<file path="config.mk">
export PLATFORM = asap7
export DESIGN_NAME = gate_a_collision_detect
export DESIGN_NICKNAME = d
export VERILOG_FILES = /design/src/rtl/gate_a_collision_detect.sv
export SDC_FILE = /design/constraint.sdc
export NUM_CORES = 1
export LEC_CHECK = 0
export BUFFER_PORTS_ARGS = -buffer_cell BUFx2_ASAP7_75t_R
export CORE_ASPECT_RATIO = 1.25
export CORE_UTILIZATION = 51
export CORNER = BC
export DETAILED_ROUTE_END_ITERATION = 10
export GPL_TIMING_DRIVEN = 0
export PLACE_DENSITY = 0.87
export SETUP_SLACK_MARGIN = 10.0
export SLEW_MARGIN = 20
export SYNTH_ARGS = -nofsm -noshare
export SYNTH_HDL_FRONTEND = slang
export SYNTH_SLANG_ARGS = --single-unit
export TNS_END_PERCENT = 1
</file>
<file path="constraint.sdc">
# times in ps, capacitances in fF
create_clock -name CLK -period 210 [get_ports CLK]
set_clock_uncertainty 15 [all_clocks]
set_input_delay 31.5 -clock CLK [delete_from_list [all_inputs] [get_ports CLK]]
set_output_delay 31.5 -clock CLK [all_outputs]
set_load 0.5 [all_outputs]
</file>
<file path="src/rtl/gate_a_collision_detect.sv">
// Frog / gate A per-frame overlap detector: one collision pulse per hit, then a frame holdoff.
// Build option COLL_EARLY_HIT_EN: fire mid-frame as soon as the overlap count reaches MIN_PIXELS.
module gate_a_collision_detect #(
    parameter int MIN_PIXELS     = 4,
    parameter int CNT_W          = 11,
    parameter int HOLDOFF_FRAMES = 2
) (
    input  logic             CLK,
    input  logic             RESET,
    input  logic             enable,
    input  logic             startOfFrame,
    input  logic             frog_draw_req,
    input  logic             gateA_draw_req,
    output logic             collision,
    output logic             armed,
    output logic [CNT_W-1:0] overlap_count,
    output logic [7:0]       hit_total
);

    typedef enum logic [1:0] {IDLE, WAIT_SOF, ARMED, HOLDOFF} state_t;

    localparam int               HOLD_W    = (HOLDOFF_FRAMES < 1) ? 1 : $clog2(HOLDOFF_FRAMES + 1);
    localparam logic [HOLD_W-1:0] HOLD_INIT = HOLD_W'(HOLDOFF_FRAMES);
    localparam logic [CNT_W-1:0]  CNT_MAX   = '1;
    localparam logic [CNT_W-1:0]  MIN_CNT   = CNT_W'(MIN_PIXELS);

    state_t            state, state_d;
    logic [CNT_W-1:0]  cnt, cnt_d, cnt_next, ovl_d;
    logic [HOLD_W-1:0] holdoff, holdoff_d;
    logic              skip_dec, skip_dec_d;
    logic              coll_d;
    logic [7:0]        hit_total_d;
    logic              sample, hit, holdoff_step;

    assign sample = frog_draw_req & gateA_draw_req;

    // The cycle that carries startOfFrame belongs to the new frame.
    always_comb begin
        if (startOfFrame)
            cnt_next = sample ? CNT_W'(1) : '0;
        else if (sample && cnt != CNT_MAX)
            cnt_next = cnt + CNT_W'(1);
        else
            cnt_next = cnt;
    end

`ifdef COLL_EARLY_HIT_EN
    assign hit = enable && state == ARMED && sample && cnt_next == MIN_CNT
                 && (startOfFrame || cnt != MIN_CNT);
`else
    assign hit = enable && state == ARMED && startOfFrame && cnt >= MIN_CNT;
`endif

    assign holdoff_step = state == HOLDOFF && startOfFrame && !skip_dec;

    // State register; armed is decoded from the next state so it lines up with state.
    always_ff @(posedge CLK) begin
        // NOTE: sequential state uses non-blocking assignments so every register samples pre-edge values.
        if (RESET) begin
            state <= IDLE;
            armed <= 1'b0;
        end else begin
            state <= state_d;
            armed <= (state_d == ARMED);
        end
    end

    // Next-state logic; enable low overrides everything.
    always_comb begin
        // NOTE: default assignment first so no path leaves state_d unassigned (no latch).
        state_d = state;
        if (!enable) begin
            state_d = IDLE;
        end else begin
            case (state)
                IDLE:     state_d = WAIT_SOF;
                WAIT_SOF: if (startOfFrame) state_d = ARMED;
                ARMED:    if (hit && HOLDOFF_FRAMES != 0) state_d = HOLDOFF;
                HOLDOFF:  if (holdoff_step && holdoff <= HOLD_W'(1)) state_d = ARMED;
                default:  state_d = IDLE;
            endcase
        end
    end

    // Datapath and output next values.
    always_comb begin
        cnt_d       = cnt;
        ovl_d       = overlap_count;
        holdoff_d   = holdoff;
        skip_dec_d  = skip_dec;
        coll_d      = hit;
        hit_total_d = (hit && hit_total != 8'hFF) ? hit_total + 8'd1 : hit_total;

        if (!enable || state == IDLE) begin
            cnt_d      = '0;
            holdoff_d  = '0;
            skip_dec_d = 1'b0;
        end else begin
            cnt_d = cnt_next;
            if (startOfFrame) begin
                ovl_d      = cnt;
                skip_dec_d = 1'b0;
            end
            if (hit) begin
                holdoff_d = HOLD_INIT;
`ifdef COLL_EARLY_HIT_EN
                // The frame that produced the hit ends at the next SOF and does not count as holdoff.
                skip_dec_d = 1'b1;
`endif
            end else if (holdoff_step && holdoff != '0) begin
                holdoff_d = holdoff - HOLD_W'(1);
            end
        end
    end

    always_ff @(posedge CLK) begin
        if (RESET) begin
            cnt           <= '0;
            overlap_count <= '0;
            holdoff       <= '0;
            skip_dec      <= 1'b0;
            collision     <= 1'b0;
            hit_total     <= '0;
        end else begin
            cnt           <= cnt_d;
            overlap_count <= ovl_d;
            holdoff       <= holdoff_d;
            skip_dec      <= skip_dec_d;
            collision     <= coll_d;
            hit_total     <= hit_total_d;
        end
    end

endmodule

</file>
After elaboration in Yosys (flattened, before gate mapping)
Index checks and enable logic that the tools add are counted.

operators by class
  bitwise gates (word level) = 2
  add/sub/neg operators = 3
  reduce and logical (&&, ||, !) cells = 17
  equality and inequality tests = 6
  muxes and demuxes = 10
  order comparisons = 2

operators with widths
  cell                                                                              count
  11-bit 2-to-1 mux                                                                 2
  2-bit 2-to-1 mux                                                                  6
  11-bit by 1-bit adder with 11-bit output, second input constant                   1
  11-bit by 3-bit >= comparator with 1-bit output, second input constant            1
  11-bit inequality test, second input constant                                     1
  8-bit by 1-bit adder with 8-bit output, second input constant                     1
  1-bit logical AND                                                                 8
  8-bit inequality test, second input constant                                      1
  2-bit one-hot mux with 4 select lines                                             1
  2-bit == test, second input constant                                              3
  2-bit nonzero test                                                                3
  3-bit OR reduction                                                                1
  2-bit by 1-bit == test with 1-bit output, second input constant                   1
  2-bit by 1-bit less-or-equal comparator with 1-bit output, second input constant  1
  2-bit logical NOT                                                                 1
  2-bit AND reduction                                                               1
  2-bit OR reduction                                                                1
  2-bit by 1-bit subtractor with 2-bit output, second input constant                1
  1-bit AND                                                                         1
  1-bit logical NOT                                                                 1
  1-bit logical OR                                                                  1
  1-bit 2-to-1 mux                                                                  1
  1-bit NOT                                                                         1

storage, ports and cells
  input bits = 6
  word-level logic and storage cells = 48
  bits in registers = 36

Longest topological paths before layout
  word-level depth = 8
  gate-level depth with buffers = 7
  gate-level depth less buffers = 5

Worst setup path before layout
Ideal clock, no wire load.

  path type = register -> register
  from = register cnt[2]
  to = register cnt[8]
  buffers on the path = 0
  required time = 180.0 ps
  cell stages (with the launch flop) = 6
  arrival time = 188.5 ps
  setup slack = -8.4 ps
  cells stage by stage = DFFHQNx1 -> OR4x2 -> OR4x1 -> OR4x1 -> XOR2x2 -> AND2x4

between the ends
  word-level cells in the longest chain between the ends = 3
  elaborated cells on any way between the ends = 6

ends and longest elaborated chain
  item                                                                                       RTL line  RTL
  from (decl)                                                                                28        logic [CNT_W-1:0] cnt, cnt_d, cnt_next, ovl_d;
  from (signal assigned)                                                                     125       cnt <= cnt_d;
  11-bit by 1-bit adder with 11-bit output / 11-bit inequality test (equally long branches)  42, 41
  11-bit 2-to-1 mux / 1-bit logical AND (equally long branches)                              41        else if (sample && cnt != CNT_MAX)
  11-bit 2-to-1 mux / 2-bit nonzero test (equally long branches)                             n/a

Parallel ways exist; a longest one is shown, timed or not. The select of a mux whose other input is x is not followed.
A chain may end at the register's enable or synchronous reset.

Worst setup path in the final report
  from = register cnt[1]
  to = register cnt[8]

Same word-level chain as after synthesis.

==> key figures <==
Timing
  • Worst-Margin Slew: 49.5 ps
  • Fin. Hold Viols: 0
  • Headroom to the max-slew limit: 84.5%
  • WHS: 2.24 ps
  • Crit path time final: 200 ps
  • Fin crit share: 95.3%
  • Peak Freq: 5.00 GHz
  • RSZ-0062 raised after global routing: yes
  • Final setup fails: 0
  • Max-slew violation count: 0

Place
  • Dpl cells: 264
  • PortBufs: 25
  • Routability-driven placement congestion ratio: 0.499
  • Final HPWL DP: 280 um

Critical path
  • R2R setup slack: 10 ps
  • WP depth: 5
  • Crit-path cells: OR4x2 -> OR4x1 -> OR4x1 -> XOR2x2 -> AND2x4
  • Setup crit end kind: flop
  • Reg-to-reg endpoint: cnt[8]
  • Cell family with most CP delay: simple AND/OR/NAND/NOR gates
  • CP startpoint kind: flop
  • Slowest cell on the critical path: DFFHQNx1
  • R2R depth: 5
  • Reg2reg start: cnt[1]
  • Worst setup path category: reg -> reg
  • Worst EP arrival: 217 ps
  • Cell mode on critical path: OR4x1
  • CP Max Fanout: 5
  • CP required: 227 ps
  • Largest stage delay, worst path: 41 ps
  • Crit path buffers/inverters: 0

Routing
  • Final ANT Viol Nets: 0
  • Post-Route WL: 380 um
  • Vias: 1673
  • WL/cell: 1.33 um
  • First-pass iteration count of the detailed router: 2
  • Drt first-iter violations: 40
  • Post-route DRC: 0
  • Vias/cell: 5.87

Clock network
  • Worst-Skew Late Latency: 39 ps
  • Clock Sinks: 36
  • H-tree depth: 2
  • Clock Path Buffers: 2
  • Worst-path clk slew: 26 ps
  • CTS Buf Count: 5
  • Clk root buf: BUFx2
  • TritonCTS clock tree: done

Synthesis
  • Top cells by area, synth: DFFHQNx1 (44%), OA211x2 (6.9%), NAND2x1 (6.6%)
  • Synthesized instance count: 183
  • Synthesized-area fraction occupied by adder cells: 0%
  • Post-synthesis share of cell area spent on xor and xnor gates: 4.04%
  • Compound-Gate Fraction of Synth Area: 14.9%
  • Netlist cell types: 25
  • Top_reg_cell synth: DFFHQNx1
  • Top-area cell type share of the netlist area: 44.1%
  • Sequential area share after synthesis: 44.1%
  • Main combinational cell family by area after synthesis: simple AND/OR/NAND/NOR gates
  • Synthesized area: 23.8 um^2
  • Asr flop ratio synth: 0%
  • Most common library cells after synthesis: DFFHQNx1 (36), INVx1 (26), NAND2x1 (18)
  • Leading area contributor after synthesis: DFFHQNx1
  • Syn avg cell area: 0.130 um^2
  • Most common cell in the netlist: DFFHQNx1
  • Mapped Nets: 189
  • Yosys warnings: 1
  • Simple-gate portion of the synthesized area: 29.2%
  • Seq cells post-synth: 36

Flow run
  • Max-Cap Viols: 0

Hold path
  • Hold Path Class: in -> reg
  • WHS Endpoint: cnt[10]
  • Hold_sp: startOfFrame
  • WHS Path Cells: 3

Floorplanning
  • Die ar.: 78.2 um^2
  • Top Ports: 27
  • Vert. Die Dim: 9.64 um
  • Starting Density: 52.1%
  • Die W: 8.11 um
  • FP Rows: 28
  • Core ar.: 45.7 um^2

Finish
  • ANT cells: 0
  • # fillers: 232
  • Non-filler cells, final: 285
  • Synthesis-to-finish area growth: 21.8%
  • Fin nets: 234
  • Fraction of layout cells with a size suffix above 1: 39.7%

Power
  • Lkg Pwr: 0.0194 uW
  • Worst vdd ir: 0.00341 V
  • Pwr per Cell Area: 14700 nW/um^2

Global routing
  • All-Layer GR Usage: 6.33%
  • Remaining Overflow, GRT: 0
  • Vias in the first global route: 1572
  • First-pass GRT wire length: 642 um
  • Largest net degree at the start of global routing: 13

Run status
  • Status: finished, final reports clean
## registers in the layout (all words and copies together) (netlist names)
name / count
armed: 1
cnt: 11
hit_total: 8
holdoff: 2
collision: 1
overlap_count: 11
state: 2
## cell type report
type,count,area (um^2),area share [%]
Clock inverter,3,0.219,0.753
Clock buffer,5,0.365,1.26
Buffer,9,0.758,2.61
Multi-Input combinational cell,112,11.5,39.5
Timing Repair Buffer,38,2.90,9.99
Inverter,26,1.14,3.92
Tap cell,56,1.63,5.63
Sequential cell,36,10.5,36.3
## routing by layer
metal,wire length [um],up-vias,GRT usage (%)
M1,-,703,-
M2,136,872,11.8
M3,198,81,14.0
M4,30,17,2.26
M5,13,0,2.74
M6,0,0,0
M7,0,-,0
## kinds of logic after synthesis
kind of cell,Yosys count
AND/OR/NAND/NOR,75
flip-flops,36
buffers and inverters,35
AO/OA/AOI/OAI,31
XOR/XNOR,6
## worst max-delay path by stage
stage,start,endpoint
global placement,cnt[2],cnt[8]
CTS,cnt[1],cnt[8]
detailed placement,cnt[2],cnt[8]
floorplan,cnt[2],cnt[8]
global route,cnt[1],cnt[8]
finish,cnt[1],cnt[8]
## what timing repair did
| action | in CTS | in global routing |
|---|---|---|
| gates cloned | 0 | 0 |
| hold endpoints to repair | 4 | 0 |
| resized for setup | 1 | 4 |
| pin swaps | 0 | 2 |
| setup buffers | 4 | 5 |
| hold buffers | 4 | 0 |
| setup endpoints to repair | 5 | 5 |
## layout by cell type (no fill, tap or decap)
cell type	count
XOR2x2	4
AND4x1	2
BUFx6f	1
OR3x4	1
AND3x1	13
INVx1	26
OR4x2	1
NAND2x1	18
INVx3	3
OA211x2	14
XNOR2x2	2
AND2x2	5
BUFx2	40
DFFHQNx2	3
OR2x2	3
AOI21x1	3
NOR2x1	8
AND2x4	1
OAI21x1	8
BUFx3	11
OR4x1	11
AOI211x1	1
AO21x1	3
OA21x2	2
OR3x1	11
DFFHQNx1	33
NOR3x1	1
## tightest hold or removal path: stages
cell      delay, ps
BUFx2            10
BUFx2            18
AOI211x1          9
## where the power goes
part	internal [uW]	total, uW	switching [uW]
combinational	12.9	28.4	15.4
clock	40.2	134	93.5
sequential	262	264	1.53
total	315	426	110
## through the flow
step                worst slack, ps  total power [uW]  setup TNS, ps  area [um^2]  utilization (%)
floorplan                     -3.62               293          -4.41         23.8                -
global placement              -8.71               300          -13.6         27.3             59.7
detailed placement            -9.51               301          -15.3         27.3             59.7
CTS                            6.47               427              0         28.5             62.4
global route                   5.79               436              0         29.0             63.5
finish                         9.91               426              0         29.0             63.5
(Power assumes the default switching activity.)
